==> src/rtl/pipe_stage_regs_if.sv <==
// Bundle between the hazard/decode logic and the PC, IF/ID and ID/EX registers.
interface pipe_stage_regs_if #(
   parameter int unsigned STALL_CNT_W = 16
);
   // hazard controls
   logic                   stall_f;
   logic                   stall_d;
   logic                   flush_e;
   logic                   perf_clear;

   // fetch / branch redirect
   logic                   pc_src_d;
   logic [31:0]            pc_branch_d;
   logic [31:0]            instr_f;

   // decode-stage payload
   logic                   reg_write_d;
   logic                   wb_source_d;
   logic                   mem_write_d;
   logic                   alu_src_d;
   logic                   reg_dst_d;
   logic [2:0]             alu_ctrl_d;
   logic [31:0]            rd1_d;
   logic [31:0]            rd2_d;
   logic [31:0]            sign_imm_d;
   logic [4:0]             register_s_d;
   logic [4:0]             register_t_d;
   logic [4:0]             register_d_d;

   // fetch address and IF/ID contents
   logic [31:0]            pc_f;
   logic [31:0]            instr_d;
   logic [31:0]            pc_plus4_d;
   logic                   valid_d;

   // ID/EX contents
   logic                   valid_e;
   logic                   reg_write_e;
   logic                   wb_source_e;
   logic                   mem_write_e;
   logic                   alu_src_e;
   logic                   reg_dst_e;
   logic [2:0]             alu_ctrl_e;
   logic [31:0]            rd1_e;
   logic [31:0]            rd2_e;
   logic [31:0]            sign_imm_e;
   logic [4:0]             register_s_e;
   logic [4:0]             register_t_e;
   logic [4:0]             register_d_e;

   // performance counter
   logic [STALL_CNT_W-1:0] stall_cycles;

   // core side: drives controls and decode payload, observes the registers
   modport master (
      output stall_f, stall_d, flush_e, perf_clear, pc_src_d, pc_branch_d, instr_f,
             reg_write_d, wb_source_d, mem_write_d, alu_src_d, reg_dst_d, alu_ctrl_d,
             rd1_d, rd2_d, sign_imm_d, register_s_d, register_t_d, register_d_d,
      input  pc_f, instr_d, pc_plus4_d, valid_d, valid_e,
             reg_write_e, wb_source_e, mem_write_e, alu_src_e, reg_dst_e, alu_ctrl_e,
             rd1_e, rd2_e, sign_imm_e, register_s_e, register_t_e, register_d_e,
             stall_cycles
   );

   // register block side
   modport slave (
      input  stall_f, stall_d, flush_e, perf_clear, pc_src_d, pc_branch_d, instr_f,
             reg_write_d, wb_source_d, mem_write_d, alu_src_d, reg_dst_d, alu_ctrl_d,
             rd1_d, rd2_d, sign_imm_d, register_s_d, register_t_d, register_d_d,
      output pc_f, instr_d, pc_plus4_d, valid_d, valid_e,
             reg_write_e, wb_source_e, mem_write_e, alu_src_e, reg_dst_e, alu_ctrl_e,
             rd1_e, rd2_e, sign_imm_e, register_s_e, register_t_e, register_d_e,
             stall_cycles
   );
endinterface

==> src/rtl/pipe_stage_regs.sv <==
// PC, IF/ID and ID/EX registers of the 5-stage MIPS core, plus a saturating
// stall-cycle counter. Every output comes straight from a flop.
module pipe_stage_regs #(
   parameter logic [31:0] RESET_PC    = 32'h0000_0000,
   parameter int unsigned STALL_CNT_W = 16
) (
   input  logic             clk,
   input  logic             reset,
   pipe_stage_regs_if.slave bus
);
   localparam int unsigned XLEN   = 32;
   localparam int unsigned REG_W  = 5;
   localparam int unsigned ALUC_W = 3;

   typedef struct packed {
      logic [XLEN-1:0] instr;
      logic [XLEN-1:0] pc_plus4;
      logic            valid;
   } ifid_t;

   typedef struct packed {
      logic              reg_write;
      logic              wb_source;
      logic              mem_write;
      logic              alu_src;
      logic              reg_dst;
      logic [ALUC_W-1:0] alu_ctrl;
      logic [XLEN-1:0]   rd1;
      logic [XLEN-1:0]   rd2;
      logic [XLEN-1:0]   sign_imm;
      logic [REG_W-1:0]  rs;
      logic [REG_W-1:0]  rt;
      logic [REG_W-1:0]  rd;
      logic              valid;
   } idex_t;

   logic [XLEN-1:0]        pc_f_q, pc_f_d;
   logic [XLEN-1:0]        pc_plus4_f;
   ifid_t                  ifid_q, ifid_d;
   idex_t                  idex_q, idex_d;
   logic [STALL_CNT_W-1:0] stall_cycles_q, stall_cycles_d;

   assign pc_plus4_f = pc_f_q + XLEN'(4);

   // Next PC: stall holds, a decode-resolved branch redirects, else sequential.
   always_comb begin
      pc_f_d = pc_f_q;
      if (!bus.stall_f) begin
         if (bus.pc_src_d) pc_f_d = bus.pc_branch_d;
         else              pc_f_d = pc_plus4_f;
      end
   end

   // IF/ID: stall holds; a taken branch squashes the wrong-path fetch.
   always_comb begin
      ifid_d = ifid_q;
      if (!bus.stall_d) begin
         if (bus.pc_src_d) begin
            ifid_d = '0;
         end else begin
            ifid_d.instr    = bus.instr_f;
            ifid_d.pc_plus4 = pc_plus4_f;
            ifid_d.valid    = 1'b1;
         end
      end
   end

   // ID/EX: never stalls; flush inserts a bubble.
   always_comb begin
      idex_d = '0;
      if (!bus.flush_e) begin
         idex_d.reg_write = bus.reg_write_d;
         idex_d.wb_source = bus.wb_source_d;
         idex_d.mem_write = bus.mem_write_d;
         idex_d.alu_src   = bus.alu_src_d;
         idex_d.reg_dst   = bus.reg_dst_d;
         idex_d.alu_ctrl  = bus.alu_ctrl_d;
         idex_d.rd1       = bus.rd1_d;
         idex_d.rd2       = bus.rd2_d;
         idex_d.sign_imm  = bus.sign_imm_d;
         idex_d.rs        = bus.register_s_d;
         idex_d.rt        = bus.register_t_d;
         idex_d.rd        = bus.register_d_d;
         idex_d.valid     = ifid_q.valid;
      end
   end

   // Stall counter: clear beats increment, saturates at all-ones.
   always_comb begin
      stall_cycles_d = stall_cycles_q;
      if (bus.perf_clear) begin
         stall_cycles_d = '0;
      end else if (bus.stall_d && !(&stall_cycles_q)) begin
         stall_cycles_d = stall_cycles_q + STALL_CNT_W'(1);
      end
   end

   // State registers with synchronous reset.
   always_ff @(posedge clk) begin
      if (reset) begin
         pc_f_q         <= RESET_PC;
         ifid_q         <= '0;
         idex_q         <= '0;
         stall_cycles_q <= '0;
      end else begin
         pc_f_q         <= pc_f_d;
         ifid_q         <= ifid_d;
         idex_q         <= idex_d;
         stall_cycles_q <= stall_cycles_d;
      end
   end

   assign bus.pc_f         = pc_f_q;
   assign bus.instr_d      = ifid_q.instr;
   assign bus.pc_plus4_d   = ifid_q.pc_plus4;
   assign bus.valid_d      = ifid_q.valid;
   assign bus.valid_e      = idex_q.valid;
   assign bus.reg_write_e  = idex_q.reg_write;
   assign bus.wb_source_e  = idex_q.wb_source;
   assign bus.mem_write_e  = idex_q.mem_write;
   assign bus.alu_src_e    = idex_q.alu_src;
   assign bus.reg_dst_e    = idex_q.reg_dst;
   assign bus.alu_ctrl_e   = idex_q.alu_ctrl;
   assign bus.rd1_e        = idex_q.rd1;
   assign bus.rd2_e        = idex_q.rd2;
   assign bus.sign_imm_e   = idex_q.sign_imm;
   assign bus.register_s_e = idex_q.rs;
   assign bus.register_t_e = idex_q.rt;
   assign bus.register_d_e = idex_q.rd;
   assign bus.stall_cycles = stall_cycles_q;
endmodule

==> src/flat_wrapper.sv <==
// flat-port wrapper written by rule: the top's interface ports become plain ports
module pipe_stage_regs_flat 
#(
   parameter logic [31:0] RESET_PC    = 32'h0000_0000,
   parameter int unsigned STALL_CNT_W = 16
)
  (clk, reset, bus_stall_f, bus_stall_d, bus_flush_e, bus_perf_clear, bus_pc_src_d, bus_pc_branch_d, bus_instr_f, bus_reg_write_d, bus_wb_source_d, bus_mem_write_d, bus_alu_src_d, bus_reg_dst_d, bus_alu_ctrl_d, bus_rd1_d, bus_rd2_d, bus_sign_imm_d, bus_register_s_d, bus_register_t_d, bus_register_d_d, bus_pc_f, bus_instr_d, bus_pc_plus4_d, bus_valid_d, bus_valid_e, bus_reg_write_e, bus_wb_source_e, bus_mem_write_e, bus_alu_src_e, bus_reg_dst_e, bus_alu_ctrl_e, bus_rd1_e, bus_rd2_e, bus_sign_imm_e, bus_register_s_e, bus_register_t_e, bus_register_d_e, bus_stall_cycles);
  pipe_stage_regs_if #(.STALL_CNT_W(STALL_CNT_W)) bus_i ();
  input  logic clk;
  input  logic reset;
  input wire logic [$bits(bus_i.stall_f)-1:0] bus_stall_f;
  input wire logic [$bits(bus_i.stall_d)-1:0] bus_stall_d;
  input wire logic [$bits(bus_i.flush_e)-1:0] bus_flush_e;
  input wire logic [$bits(bus_i.perf_clear)-1:0] bus_perf_clear;
  input wire logic [$bits(bus_i.pc_src_d)-1:0] bus_pc_src_d;
  input wire logic [$bits(bus_i.pc_branch_d)-1:0] bus_pc_branch_d;
  input wire logic [$bits(bus_i.instr_f)-1:0] bus_instr_f;
  input wire logic [$bits(bus_i.reg_write_d)-1:0] bus_reg_write_d;
  input wire logic [$bits(bus_i.wb_source_d)-1:0] bus_wb_source_d;
  input wire logic [$bits(bus_i.mem_write_d)-1:0] bus_mem_write_d;
  input wire logic [$bits(bus_i.alu_src_d)-1:0] bus_alu_src_d;
  input wire logic [$bits(bus_i.reg_dst_d)-1:0] bus_reg_dst_d;
  input wire logic [$bits(bus_i.alu_ctrl_d)-1:0] bus_alu_ctrl_d;
  input wire logic [$bits(bus_i.rd1_d)-1:0] bus_rd1_d;
  input wire logic [$bits(bus_i.rd2_d)-1:0] bus_rd2_d;
  input wire logic [$bits(bus_i.sign_imm_d)-1:0] bus_sign_imm_d;
  input wire logic [$bits(bus_i.register_s_d)-1:0] bus_register_s_d;
  input wire logic [$bits(bus_i.register_t_d)-1:0] bus_register_t_d;
  input wire logic [$bits(bus_i.register_d_d)-1:0] bus_register_d_d;
  output wire logic [$bits(bus_i.pc_f)-1:0] bus_pc_f;
  output wire logic [$bits(bus_i.instr_d)-1:0] bus_instr_d;
  output wire logic [$bits(bus_i.pc_plus4_d)-1:0] bus_pc_plus4_d;
  output wire logic [$bits(bus_i.valid_d)-1:0] bus_valid_d;
  output wire logic [$bits(bus_i.valid_e)-1:0] bus_valid_e;
  output wire logic [$bits(bus_i.reg_write_e)-1:0] bus_reg_write_e;
  output wire logic [$bits(bus_i.wb_source_e)-1:0] bus_wb_source_e;
  output wire logic [$bits(bus_i.mem_write_e)-1:0] bus_mem_write_e;
  output wire logic [$bits(bus_i.alu_src_e)-1:0] bus_alu_src_e;
  output wire logic [$bits(bus_i.reg_dst_e)-1:0] bus_reg_dst_e;
  output wire logic [$bits(bus_i.alu_ctrl_e)-1:0] bus_alu_ctrl_e;
  output wire logic [$bits(bus_i.rd1_e)-1:0] bus_rd1_e;
  output wire logic [$bits(bus_i.rd2_e)-1:0] bus_rd2_e;
  output wire logic [$bits(bus_i.sign_imm_e)-1:0] bus_sign_imm_e;
  output wire logic [$bits(bus_i.register_s_e)-1:0] bus_register_s_e;
  output wire logic [$bits(bus_i.register_t_e)-1:0] bus_register_t_e;
  output wire logic [$bits(bus_i.register_d_e)-1:0] bus_register_d_e;
  output wire logic [$bits(bus_i.stall_cycles)-1:0] bus_stall_cycles;
  assign bus_i.stall_f = bus_stall_f;
  assign bus_i.stall_d = bus_stall_d;
  assign bus_i.flush_e = bus_flush_e;
  assign bus_i.perf_clear = bus_perf_clear;
  assign bus_i.pc_src_d = bus_pc_src_d;
  assign bus_i.pc_branch_d = bus_pc_branch_d;
  assign bus_i.instr_f = bus_instr_f;
  assign bus_i.reg_write_d = bus_reg_write_d;
  assign bus_i.wb_source_d = bus_wb_source_d;
  assign bus_i.mem_write_d = bus_mem_write_d;
  assign bus_i.alu_src_d = bus_alu_src_d;
  assign bus_i.reg_dst_d = bus_reg_dst_d;
  assign bus_i.alu_ctrl_d = bus_alu_ctrl_d;
  assign bus_i.rd1_d = bus_rd1_d;
  assign bus_i.rd2_d = bus_rd2_d;
  assign bus_i.sign_imm_d = bus_sign_imm_d;
  assign bus_i.register_s_d = bus_register_s_d;
  assign bus_i.register_t_d = bus_register_t_d;
  assign bus_i.register_d_d = bus_register_d_d;
  assign bus_pc_f = bus_i.pc_f;
  assign bus_instr_d = bus_i.instr_d;
  assign bus_pc_plus4_d = bus_i.pc_plus4_d;
  assign bus_valid_d = bus_i.valid_d;
  assign bus_valid_e = bus_i.valid_e;
  assign bus_reg_write_e = bus_i.reg_write_e;
  assign bus_wb_source_e = bus_i.wb_source_e;
  assign bus_mem_write_e = bus_i.mem_write_e;
  assign bus_alu_src_e = bus_i.alu_src_e;
  assign bus_reg_dst_e = bus_i.reg_dst_e;
  assign bus_alu_ctrl_e = bus_i.alu_ctrl_e;
  assign bus_rd1_e = bus_i.rd1_e;
  assign bus_rd2_e = bus_i.rd2_e;
  assign bus_sign_imm_e = bus_i.sign_imm_e;
  assign bus_register_s_e = bus_i.register_s_e;
  assign bus_register_t_e = bus_i.register_t_e;
  assign bus_register_d_e = bus_i.register_d_e;
  assign bus_stall_cycles = bus_i.stall_cycles;
  pipe_stage_regs #(.RESET_PC(RESET_PC), .STALL_CNT_W(STALL_CNT_W)) u_core (.clk(clk), .reset(reset), .bus(bus_i));
endmodule
==> config.mk <==
export PLATFORM = asap7
export DESIGN_NAME = pipe_stage_regs_flat
export DESIGN_NICKNAME = d
export VERILOG_FILES = /design/src/rtl/pipe_stage_regs_if.sv /design/src/rtl/pipe_stage_regs.sv /design/src/flat_wrapper.sv
export SDC_FILE = /design/constraint.sdc
export NUM_CORES = 1
export LEC_CHECK = 0
export ABC_CLOCK_PERIOD_IN_PS = 260
export BUFFER_PORTS_ARGS = -buffer_cell BUFx2_ASAP7_75t_R
export CORE_MARGIN = 1
export CORE_UTILIZATION = 50
export CORNER = BC
export CTS_BUF_LIST = BUFx4_ASAP7_75t_R
export DETAILED_ROUTE_END_ITERATION = 12
export PLACE_DENSITY = 0.82
export SLEW_MARGIN = 25
export SYNTH_ARGS = -nofsm -noshare
export SYNTH_HDL_FRONTEND = slang
export SYNTH_SLANG_ARGS = --single-unit
==> constraint.sdc <==
# times in ps, capacitances in fF
create_clock -name clk -period 260 [get_ports clk]
set_clock_uncertainty 20 [all_clocks]
set_input_delay 13 -clock clk [delete_from_list [all_inputs] [get_ports clk]]
set_output_delay 13 -clock clk [all_outputs]
set_load 0.5 [all_outputs]
### After elaboration in Yosys (flattened, before gate mapping)

Cells that the tools add are included.

* reductions and logical operators: 5
* multiplexer cells: 2
* $add $sub $neg: 2

Operator list (count)
* $mux W65: 1
* $add A32 B3 Y32 const B: 1
* $mux W32: 1
* $add A16 B1 Y16 const B: 1
* $reduce_and A16 Y1: 1
* $reduce_or A2 Y1: 2
* $logic_and A1 B1 Y1: 1
* $logic_not A1 Y1: 1

* logic and storage cells: 27
* input bits: 190
* register bits after elaboration: 233
* output and inout port bits: 233

### Logic depth before layout (Yosys ltp)

Gate-level depths: netlist of run 1.

* depth after elaboration: 3
* gate-level depth with buffers: 8
* depth with buffers taken out: 5

### Worst setup path before layout of run 1

No wires, ideal clock.

* kind: reg2reg
* start point: register u_core.pc_f_q[3] (netlist: u_core.bus.pc_f[3])
* end point: register u_core.pc_f_q[19] (netlist: u_core.bus.pc_f[19])
* required time: 229.9 ps
* library setup time: 10.1 ps
* cell stages (with the launch flop): 9
* path buffers: 3
* slack: 15.1 ps
* arrival: 214.8 ps
* period minus slack after synthesis: 244.9 ps
* cell sequence: DFFHQNx1 BUFx6f OR5x1 BUFx6f OR3x1 BUFx6f OR5x1 AND3x1 OA211x2

* cells in the longest elaborated chain, start to end: 2

RTL lines
* start: declaration: line pipe_stage_regs.sv:37 `logic [XLEN-1:0] pc_f_q, pc_f_d;`
* start signal: assignment: line pipe_stage_regs.sv:106 `pc_f_q <= pc_f_d;`
* $add A32 B3 Y32: line pipe_stage_regs.sv:43 `assign pc_plus4_f = pc_f_q + XLEN'(4);`
* $mux W32: line pipe_stage_regs.sv:49 `if (bus.pc_src_d) pc_f_d = bus.pc_branch_d;`

No other way between the ends.
A chain may end at the register's enable or synchronous reset.

### Worst setup path in the final report of run 1

* start point: register u_core.pc_f_q[5] (netlist: u_core.bus.pc_f[5])
* end point: register u_core.pc_f_q[27] (netlist: u_core.bus.pc_f[27])

The elaborated chain is that of the path after synthesis.

==> results of run 1 <==
critical path: cells and delay by family (launching register included):
kind	cells	cell delay (ps)
AND/OR/NAND/NOR	3	129
AO/OA/AOI/OAI	2	43
flip-flops	1	42
buffers and inverters	1	14
placed cells by master, fill, tap and decap left out, drive strengths merged:
cell    count
AND5        1
AND2      173
OR3        41
XOR2        1
AOI211      3
AO32        9
AND3       19
OAI22       1
OR4        20
OA21       24
NOR2       21
OA221       1
AO31        1
NAND2      21
AO21       34
DFFHQN    233
OAI21      29
AO22       35
AO221       5
NOR3        6
AOI21      21
BUF      1233
OA22        1
OA211      20
OA31        1
OR5         5
INV       252
XNOR2       5
AND4        2
AOI221      8
OR2        13
power groups by stage:
stage	clock network [mW]	registers, mW	logic (mW)
2_1_floorplan	0	1.47	0.198
3_3_place_gp	0	1.48	0.337
3_5_place_dp	0	1.48	0.340
4_1_cts	0.980	1.43	0.441
5_1_grt	1.06	1.44	0.620
6_report	1.04	1.44	0.606
final cells by class:
class                           count  share of cell area (%)
Clock buffer                       53                    2.37
Clock inverter                      9                   0.249
Inverter                          243                    4.66
Multi-Input combinational cell    521                    23.4
Sequential cell                   233                    29.8
Tap cell                          122                    1.56
Timing Repair Buffer             1180                    38.0
final timing paths:
kind / endpoint / slack, ps / cells past startpoint
setup / recovery: u_core.bus.pc_f[27] / 5 / 6
hold reg to reg: u_core.bus.stall_cycles[5] / 19 / 1
hold / removal: u_core.bus.pc_f[28] / -35 / 2
setup reg to reg: u_core.bus.pc_f[27] / 5 / 6
per-layer routing:
metal	track usage [%]	vias to the layer above	routed length [um]
M1	-	5638	-
M2	33.2	7938	1640
M3	32.6	1947	2930
M4	7.10	429	1080
M5	5.62	2	456
M6	0.0180	0	5
M7	0.115	-	0
logic make-up (layout without fill, tap and decap cells):
family | Yosys count | count (layout) | share of synthesized area [%]
DFF | 233 | 233 | 49.6
xor gates and xnor gates | 6 | 6 | 0.713
and+or+nand+nor | 322 | 322 | 21.3
buffers and inverters | 308 | 1485 | 11.6
AOI/OAI and AO/OA | 193 | 193 | 16.9
flip-flops by register name, summed over array words and instances (netlist names), 3 cells and up:
register	cells
u_core.bus.alu_ctrl_e	3
u_core.bus.register_d_e	5
u_core.bus.rd2_e	32
u_core.bus.stall_cycles	16
u_core.bus.pc_plus4_d	32
u_core.bus.sign_imm_e	32
u_core.bus.rd1_e	32
u_core.bus.instr_d	32
u_core.bus.pc_f	32
u_core.bus.register_t_e	5
u_core.bus.register_s_e	5
stage by stage:
stage	hold slack (ps)	instances	utilization (%)
2_1_floorplan	-4.05	1062	-
3_3_place_gp	7.86	1573	62.2
3_5_place_dp	7.99	1573	62.2
4_1_cts	-63.6	1965	73.2
5_1_grt	-35.8	2361	83.8
6_report	-34.6	2361	83.8
timing repair:
action,CTS,global route
endpoints found under the setup margin,0,1
hold endpoints to repair,229,228
hold buffers,330,396
resized for setup,0,1
==> metrics.log, run 1 <==
INFO  metric critical_path_peak_fanout = 10
INFO  metric switchingPower = 824 uW
INFO  metric post-synth-top-count-cell = INVx1_ASAP7_75t_R
INFO  metric clock-root-buffer = BUFx4_ASAP7_75t_R
INFO  metric layout-drive-gt1-share = 66.4%
INFO  metric number_of_input_and_output_port_buffers_inserted = 422
INFO  metric worst_pin_slew = 106 ps
INFO  metric routed_wl = 6.11 mm
INFO  metric maxCapViolations = 0
INFO  metric timing.critical_path.slowest_stage_cell = OR5x2_ASAP7_75t_R
INFO  metric synth_largest_type_area_fraction = 49.6%
INFO  metric hp-start = bus_stall_f
INFO  metric die_x = 18.6 um
INFO  metric tritoncts = built
INFO  metric drt-pass1-iter-count = 4
INFO  metric synth_flop_cell = DFFHQNx1_ASAP7_75t_R
INFO  metric worst_hold_slack = -34.6 ps
INFO  metric crit_path_cell_trace = OR5x2, OR3x1, OR4x1, AO21x1, OA211x2, BUFx2
INFO  metric clock_latency = 69 ps
INFO  metric cellInternalPower = 2.26 mW
INFO  metric grt_pass1_wl = 6.97 mm
INFO  metric p_leak = 142 nW
INFO  metric diodes = 0
INFO  metric critical-path-max-stage-delay = 54 ps
INFO  metric cp.required = 307 ps
INFO  metric total_power_consumption_of_the_routed_design = 3.08 mW
INFO  metric seq_area = 67.9 sq um
INFO  metric finalSetupTns = 0 ps
INFO  metric timing_hold_violations_final = 130
INFO  metric fmax = 3.92 GHz
INFO  metric finalSetupViolCount = 0
INFO  metric tritoncts.num_buffers = 40
INFO  metric worst-endpoint-arrival = 302 ps
INFO  metric synthesis.area_per_instance = 0.129 sq um
INFO  metric grt_start_max_net_pins = 51
INFO  metric gpl.final_weighted_congestion = 0.572
INFO  metric dp_wirelength = 2.79 mm
INFO  metric peak_vdd_ir = 8850 uV
INFO  metric combinationalPowerShare = 19.7%
INFO  metric final.setup.worst_slack = 4.77 ps
INFO  metric nets = 2409
INFO  metric syn_nets = 1252
INFO  metric power_frac_seq = 46.7%
INFO  metric sequential_to_total_area_share_from_yosys_stat = 49.6%
INFO  metric initial_core_util = 50.4%
INFO  metric dpl_cell_area = 169 sq um
INFO  metric area_overhead_vs_synth = 66.4%
INFO  metric worst_min_path_class = in -> reg
INFO  metric num-fill-cells = 839
INFO  metric finalMaxSlewViolations = 0
INFO  metric mappedNetlistArea = 137 sq um
INFO  metric run_status = finished with violations
INFO  metric design_area = 228 sq um
INFO  metric worst_slew_margin_rel = 66.8%
INFO  metric cts_max_level = 2
INFO  metric worstSetupStartpointType = flip-flop
INFO  metric async_flop_share = 0%
INFO  metric grt_remaining_overflow = 0
INFO  metric detail_route.vias_per_cell = 6.76
INFO  metric floorplan.io_pins = 423
INFO  metric netlist_instances = 1062
INFO  metric synth.top_cells.by_count = INVx1_ASAP7_75t_R (243), DFFHQNx1_ASAP7_75t_R (233), AND2x2_ASAP7_75t_R (173)
INFO  metric layout_min_cycle_time = 255 ps
INFO  metric grt.total_usage = 16.0%
INFO  metric drcViolationCount = 0
INFO  metric criticalPathCategory = reg -> reg
INFO  metric failed_checks = hold timing
INFO  metric synth_cell_type_count = 38
INFO  metric clkSinkCount = 233
INFO  metric detail_route.wl_per_cell = 2.59 um
INFO  metric die_height = 18.6 um
INFO  metric rsz0062_at_grt = false
INFO  metric via_count_of_the_first_global_routing_pass = 12.5k
INFO  metric dieArea = 344 sq um
INFO  metric clkTransAtPathRegs = 14 ps
INFO  metric deepest_clock_path_buffer_count = 3
INFO  metric post-cts-setup-buffer-count = 0
INFO  metric dp_worst_setup_slack = 8.31 ps
INFO  metric ys.warnings.count = 1
INFO  metric antenna_violating_nets_post_route = 0
INFO  metric cp-end-kind = flip-flop
INFO  metric netSwitchingFraction = 26.7%
INFO  metric drt_iter0_markers = 358
INFO  metric area_occupied_by_multi_input_gates = 53.3 sq um
INFO  metric synth.area.top_cells = DFFHQNx1_ASAP7_75t_R (50%), AND2x2_ASAP7_75t_R (11%), INVx1_ASAP7_75t_R (7.8%), AO22x1_ASAP7_75t_R (3.4%), BUFx2_ASAP7_75t_R (2.9%)
INFO  metric power_density = 13500 mW/mm^2
INFO  metric synth.largest_area_cell = DFFHQNx1_ASAP7_75t_R
INFO  metric placement_rows = 61
INFO  metric vias = 16.0k
INFO  metric timing.final.crit_share = 98.2%
INFO  metric critical_path.startpoint = u_core.bus.pc_f[5]
INFO  metric clock_power_share = 33.7%
INFO  metric placeableCoreArea = 272 sq um
INFO  metric yosys_register_bits = 233
INFO  metric reg2reg_start = u_core.bus.pc_f[5]
Note: power is estimated with default switching activity, not from simulation.
==> inputs of run 2 (changes only) <==
- ABC_CLOCK_PERIOD_IN_PS: 260 -> 240
- clock period: 260 -> 240 ps (I/O delays scaled with it)
==> run 2 against run 1 <==
Against the previous run:
- the run still ends with hold timing unresolved
- clock-buffer cell count increased by 7
- cell area increased by 0.84%
- non-clock buffer count increased by 16
- power increased by 10%
- utilization increased by 0.70 points
- critical endpoint is now u_core.bus.pc_f[14]
- largest power group unchanged
==> metrics.log, run 2 (synthesis gave the netlist of run 1 again) <==
INFO  metric dieArea = 344 sq um
INFO  metric criticalPathCategory = reg -> reg
INFO  metric rsz0062_at_grt = false
INFO  metric via_count_of_the_first_global_routing_pass = 12.4k
INFO  metric run_status = finished with violations
INFO  metric worst-endpoint-arrival = 271 ps
INFO  metric cp_common_cell = OR3x1_ASAP7_75t_R
INFO  metric detail_route.wl_per_cell = 2.61 um
INFO  metric critical_path_peak_fanout = 7
INFO  metric dp_wirelength = 2.86 mm
INFO  metric crit_path_cell_trace = OR5x1, OR3x1, BUFx3, OA21x2, OR3x1, AOI221x1
INFO  metric critical-path-max-stage-delay = 41 ps
INFO  metric count_of_buffer_and_inverter_cells_on_the_critical_path = 1
INFO  metric detail_route.vias_per_cell = 6.71
INFO  metric cp_top_family = simple AND/OR/NAND/NOR gates
INFO  metric timing.final.crit_share = 98.4%
INFO  metric cp.required = 274 ps
INFO  metric drt_iter0_markers = 353
INFO  metric deepest_clock_path_buffer_count = 3
INFO  metric initial_core_util = 50.4%
INFO  metric clkTransAtPathRegs = 14 ps
INFO  metric area_overhead_vs_synth = 67.8%
INFO  metric layout_min_cycle_time = 236 ps
INFO  metric maxCapViolations = 0
INFO  metric groute.layer.m2.usage = 31.8%
INFO  metric die_x = 18.6 um
INFO  metric layout-drive-gt1-share = 66.7%
INFO  metric grt_pass1_wl = 6.96 mm
INFO  metric gpl.final_weighted_congestion = 0.583
INFO  metric worst_hold_slack = -32.4 ps
INFO  metric final.setup.worst_slack = 3.76 ps
INFO  metric dp_worst_setup_slack = 5.34 ps
INFO  metric clkSinkCount = 233
INFO  metric grt.total_usage = 16.1%
INFO  metric failed_checks = hold timing
INFO  metric worst_min_path_class = in -> reg
INFO  metric cp-end-kind = flip-flop
INFO  metric clock-root-buffer = BUFx4_ASAP7_75t_R
INFO  metric drt-pass1-iter-count = 4
INFO  metric floorplan.io_pins = 423
INFO  metric placeableCoreArea = 272 sq um
INFO  metric vias = 16.0k
INFO  metric clock_latency = 68 ps
INFO  metric fmax = 4.23 GHz
INFO  metric peak_vdd_ir = 9220 uV
INFO  metric finalSetupViolCount = 0
INFO  metric worst_slew_margin_rel = 63.3%
INFO  metric grt_remaining_overflow = 0
INFO  metric nets = 2424
INFO  metric number_of_input_and_output_port_buffers_inserted = 422
INFO  metric globalRoutem3Util = 33.6%
INFO  metric diodes = 0
INFO  metric die_height = 18.6 um
INFO  metric layout.cells.most_common_list = BUFx2_ASAP7_75t_R (1152), INVx1_ASAP7_75t_R (243), DFFHQNx1_ASAP7_75t_R (233), AND2x2_ASAP7_75t_R (173), BUFx4_ASAP7_75t_R (60)
INFO  metric drcViolationCount = 0
INFO  metric p_leak = 144 nW
INFO  metric antenna_violating_nets_post_route = 0
INFO  metric mostFrequentLayoutCell = BUFx2_ASAP7_75t_R
INFO  metric finalMaxSlewViolations = 0
INFO  metric grt_most_used_layer = M3
INFO  metric routed_wl = 6.20 mm
INFO  metric grt_start_max_net_pins = 60
INFO  metric post-cts-setup-buffer-count = 0
INFO  metric tritoncts.num_buffers = 39
INFO  metric tritoncts = built
INFO  metric timing.critical_path.slowest_stage_cell = OR5x1_ASAP7_75t_R
INFO  metric worst_pin_slew = 117 ps
INFO  metric placement_rows = 61
INFO  metric worstSetupStartpointType = flip-flop
INFO  metric power_density = 14800 mW/mm^2
INFO  metric timing_hold_violations_final = 129
INFO  metric cts_max_level = 2
INFO  metric global_route.usage.m4 = 7.09%
run 2: worst paths after layout:
kind,cells past startpoint,from,end,slack (ps)
min reg2reg,1,u_core.bus.stall_cycles[5],u_core.bus.stall_cycles[5],19
max,6,u_core.bus.pc_f[5],u_core.bus.pc_f[14],4
min,5,bus_pc_branch_d[20],u_core.bus.pc_f[20],-32
max reg2reg,6,u_core.bus.pc_f[5],u_core.bus.pc_f[14],4
run 2: worst min-delay path, stage by stage:
cell and delay [ps]:
BUFx2_ASAP7_75t_R 10, BUFx2_ASAP7_75t_R 12, BUFx2_ASAP7_75t_R 14, AOI211x1_ASAP7_75t_R 11, AOI211x1_ASAP7_75t_R 8
run 2: stage by stage:
step           utilization, %  instances  area [sq um]  setup TNS (ps)  power (mW)
4_1_cts                  73.9       1982           201               0        3.15
5_1_grt                  84.5       2379           230               0        3.44
6_report                 84.5       2379           230               0        3.40
3_3_place_gp             62.6       1585           170               0        1.97
2_1_floorplan               -       1062           137           -11.7        1.81
3_5_place_dp             62.6       1585           170               0        1.97
run 2: per-layer routing:
layer  routed length (um)  vias to the layer above
M1                      -                     5671
M2                   1640                     7966
M3                   3030                     1893
M4                   1020                      413
M5                    488                        6
M6                      3                        4
M7                      9                        -
run 2: area by class of cell:
cell class / instances / area [sq um]
Timing Repair Buffer: 1196 / 88.2
Clock inverter: 4 / 0.248
Sequential cell: 233 / 67.9
Multi-Input combinational cell: 521 / 53.3
Tap cell: 122 / 3.56
Inverter: 243 / 10.6
Fill cell: 835 / 42.2
Clock buffer: 60 / 6.12
run 2: what timing repair did:
item / 4_1_cts / 5_1_grt
hold buffers: 333 / 397
gates resized for setup: 0 / 0
endpoints found under the hold margin: 229 / 228
run 2: where the power goes:
part | switching, mW | internal [mW] | total [mW]
logic | 0.271 | 0.398 | 0.669
clock network | 0.582 | 0.595 | 1.18
registers | 0.0352 | 1.52 | 1.56
total | 0.888 | 2.51 | 3.40
==> inputs of run 3 (changes only) <==
- BUFFER_PORTS_ARGS: -buffer_cell BUFx2_ASAP7_75t_R -> -buffer_cell BUFx4_ASAP7_75t_R
==> run 3 against run 2 <==
Against the previous run:
- the run ends with hold timing, setup timing unresolved
- register-to-register slack lost 6 ps
- routed wire length rose by 5.8%
- flip-flop and latch count unchanged
- worst hold slack got worse by 1.5 ps
- utilization rose by 4.4 points
- die area stayed put
- sequential share of layout area down 1.5 points
- critical path type unchanged
==> metrics.log, run 3 (synthesis gave the netlist of run 1 again) <==
INFO  metric combinationalPowerShare = 21.5%
INFO  metric via_count_of_the_first_global_routing_pass = 12.4k
INFO  metric regToRegSetupSlack = -2 ps
INFO  metric layout_min_cycle_time = 242 ps
INFO  metric finalSetupViolCount = 3
INFO  metric mostFrequentLayoutCell = BUFx2_ASAP7_75t_R
INFO  metric power_density = 14400 mW/mm^2
INFO  metric floorplan.io_pins = 423
INFO  metric clock_latency = 72 ps
INFO  metric clock-root-buffer = BUFx4_ASAP7_75t_R
INFO  metric detail_route.wl_per_cell = 2.76 um
INFO  metric peak_vdd_ir = 10900 uV
INFO  metric timing_hold_violations_final = 109
INFO  metric drcViolationCount = 0
INFO  metric critical_path_peak_fanout = 7
INFO  metric critical_path.startpoint = u_core.bus.pc_f[6]
INFO  metric netSwitchingFraction = 25.9%
INFO  metric placeableCoreArea = 272 sq um
INFO  metric worst_min_path_class = in -> reg
INFO  metric post-cts-setup-buffer-count = 0
INFO  metric die_x = 18.6 um
INFO  metric drt-pass1-iter-count = 4
INFO  metric grt.total_usage = 17.0%
INFO  metric placement_rows = 61
INFO  metric cp-end-kind = flip-flop
INFO  metric grt_remaining_overflow = 0
INFO  metric crit_end = u_core.bus.pc_f[7]
INFO  metric area_overhead_vs_synth = 76.5%
INFO  metric antenna_violating_nets_post_route = 0
INFO  metric grt_pass1_wl = 7.29 mm
INFO  metric clkTransAtPathRegs = 13 ps
INFO  metric clock_power_share = 33.8%
INFO  metric clkSinkCount = 233
INFO  metric detailroute.wirelength.m4 = 1.11 mm
INFO  metric reg2reg_start = u_core.bus.pc_f[6]
INFO  metric switchingPower = 905 uW
INFO  metric initial_core_util = 50.4%
INFO  metric dp_worst_setup_slack = 6.31 ps
INFO  metric vias = 16.2k
INFO  metric timing.rr.end = u_core.bus.pc_f[7]
INFO  metric worstSetupStartpointType = flip-flop
INFO  metric tritoncts = built
INFO  metric power_frac_seq = 44.7%
INFO  metric tritoncts.num_buffers = 40
INFO  metric worst-endpoint-arrival = 283 ps
INFO  metric deepest_clock_path_buffer_count = 3
INFO  metric diodes = 0
INFO  metric maxCapViolations = 0
INFO  metric drt_iter0_markers = 307
INFO  metric fmax = 4.13 GHz
INFO  metric dp_wirelength = 2.95 mm
INFO  metric final.setup.worst_slack = -2.13 ps
INFO  metric layout-drive-gt1-share = 66.7%
INFO  metric routed_wl = 6.56 mm
INFO  metric worst_hold_slack = -33.9 ps
INFO  metric cp.required = 281 ps
INFO  metric run_status = finished with violations
INFO  metric m2Wirelength = 1.79 mm
INFO  metric detailroute.wirelength.m3 = 3.21 mm
INFO  metric detail_route.vias_per_cell = 6.81
INFO  metric dieArea = 344 sq um
INFO  metric worst_slew_margin_rel = 69.7%
INFO  metric postLayoutCoreUtil = 88.9%
INFO  metric num-fill-cells = 696
INFO  metric cellInternalPower = 2.58 mW
INFO  metric worst-r2r-cell-count = 8
INFO  metric grt_start_max_net_pins = 69
INFO  metric criticalPathCategory = reg -> reg
INFO  metric nets = 2421
INFO  metric die_height = 18.6 um
INFO  metric cts_max_level = 2
INFO  metric p_leak = 158 nW
INFO  metric worst_pin_slew = 97.0 ps
INFO  metric number_of_input_and_output_port_buffers_inserted = 422
INFO  metric failed_checks = hold timing, setup timing
INFO  metric finalMaxSlewViolations = 0
INFO  metric timing.final.crit_share = 101%
INFO  metric gpl.final_weighted_congestion = 0.566
INFO  metric layout.cells.most_common_list = BUFx2_ASAP7_75t_R (726), BUFx4_ASAP7_75t_R (481), INVx1_ASAP7_75t_R (243), DFFHQNx1_ASAP7_75t_R (233), AND2x2_ASAP7_75t_R (173)
==> run 3: layout make-up <==
cell class              instances  area [sq um]  area share (%)
repair buffers               1192           100            41.4
flip-flops and latches        233          67.9            28.1
multi-input cells             521          53.3            22.0
inverters                     243          10.6            4.39
clock buffers                  59          6.02            2.49
well taps                     122          3.56            1.47
clock inverters                 4         0.277           0.115
==> run 3: how the worst min path moves through the flow <==
stage                                 start                        to  depth (start not counted)
after CTS                     bus_rd1_d[16]      u_core.bus.rd1_e[16]                          2
after global placement         bus_rd1_d[2]       u_core.bus.rd1_e[2]                          2
final                           bus_stall_f       u_core.bus.pc_f[18]                          3
after global routing            bus_stall_f       u_core.bus.pc_f[18]                          3
after floorplan           bus_alu_ctrl_d[2]  u_core.bus.alu_ctrl_e[2]                          1
after detailed placement       bus_rd2_d[8]       u_core.bus.rd2_e[8]                          2
==> run 3: through the flow <==
stage | instances | setup TNS, ps | hold WS [ps] | area (sq um) | power, mW
4_1_cts | 1978 | 0 | -60.5 | 213 | 3.23
3_5_place_dp | 1585 | 0 | 12.7 | 183 | 2.05
6_report | 2374 | -3.35 | -33.9 | 242 | 3.49
3_3_place_gp | 1585 | 0 | 12.6 | 183 | 2.05
2_1_floorplan | 1062 | -11.7 | -5.05 | 137 | 1.81
5_1_grt | 2374 | -4.28 | -36.2 | 242 | 3.52
==> run 3: layer usage <==
metal | global-route usage (%) | share of wire [%]
M2 | 33.8 | 27
M7 | 0 | 0
M3 | 36.2 | 49
M6 | 0 | 0
M4 | 7.90 | 17
M5 | 5.23 | 6.9
==> run 3: power groups by stage <==
stage / registers, mW / logic [mW] / clock network [mW]
finish: 1.56 / 0.748 / 1.18
global route: 1.56 / 0.762 / 1.20
CTS: 1.55 / 0.564 / 1.11
detailed placement: 1.60 / 0.453 / 0
global placement: 1.60 / 0.450 / 0
floorplan: 1.59 / 0.214 / 0
==> run 3: critical path, cell delays in order (launching register included) <==
cell	delay, ps
DFFHQNx1_ASAP7_75t_R	42
OR5x1_ASAP7_75t_R	48
BUFx3_ASAP7_75t_R	25
AND2x2_ASAP7_75t_R	16
OR3x1_ASAP7_75t_R	27
AO221x1_ASAP7_75t_R	23
BUFx2_ASAP7_75t_R	14
INVx1_ASAP7_75t_R	5
BUFx2_ASAP7_75t_R	12
==> run 3: repair_timing <==
action / in CTS / in global routing
hold buffers: 330 / 396
resized for setup: 0 / 1
endpoints found under the setup margin: 0 / 1
endpoints found under the hold margin: 225 / 225
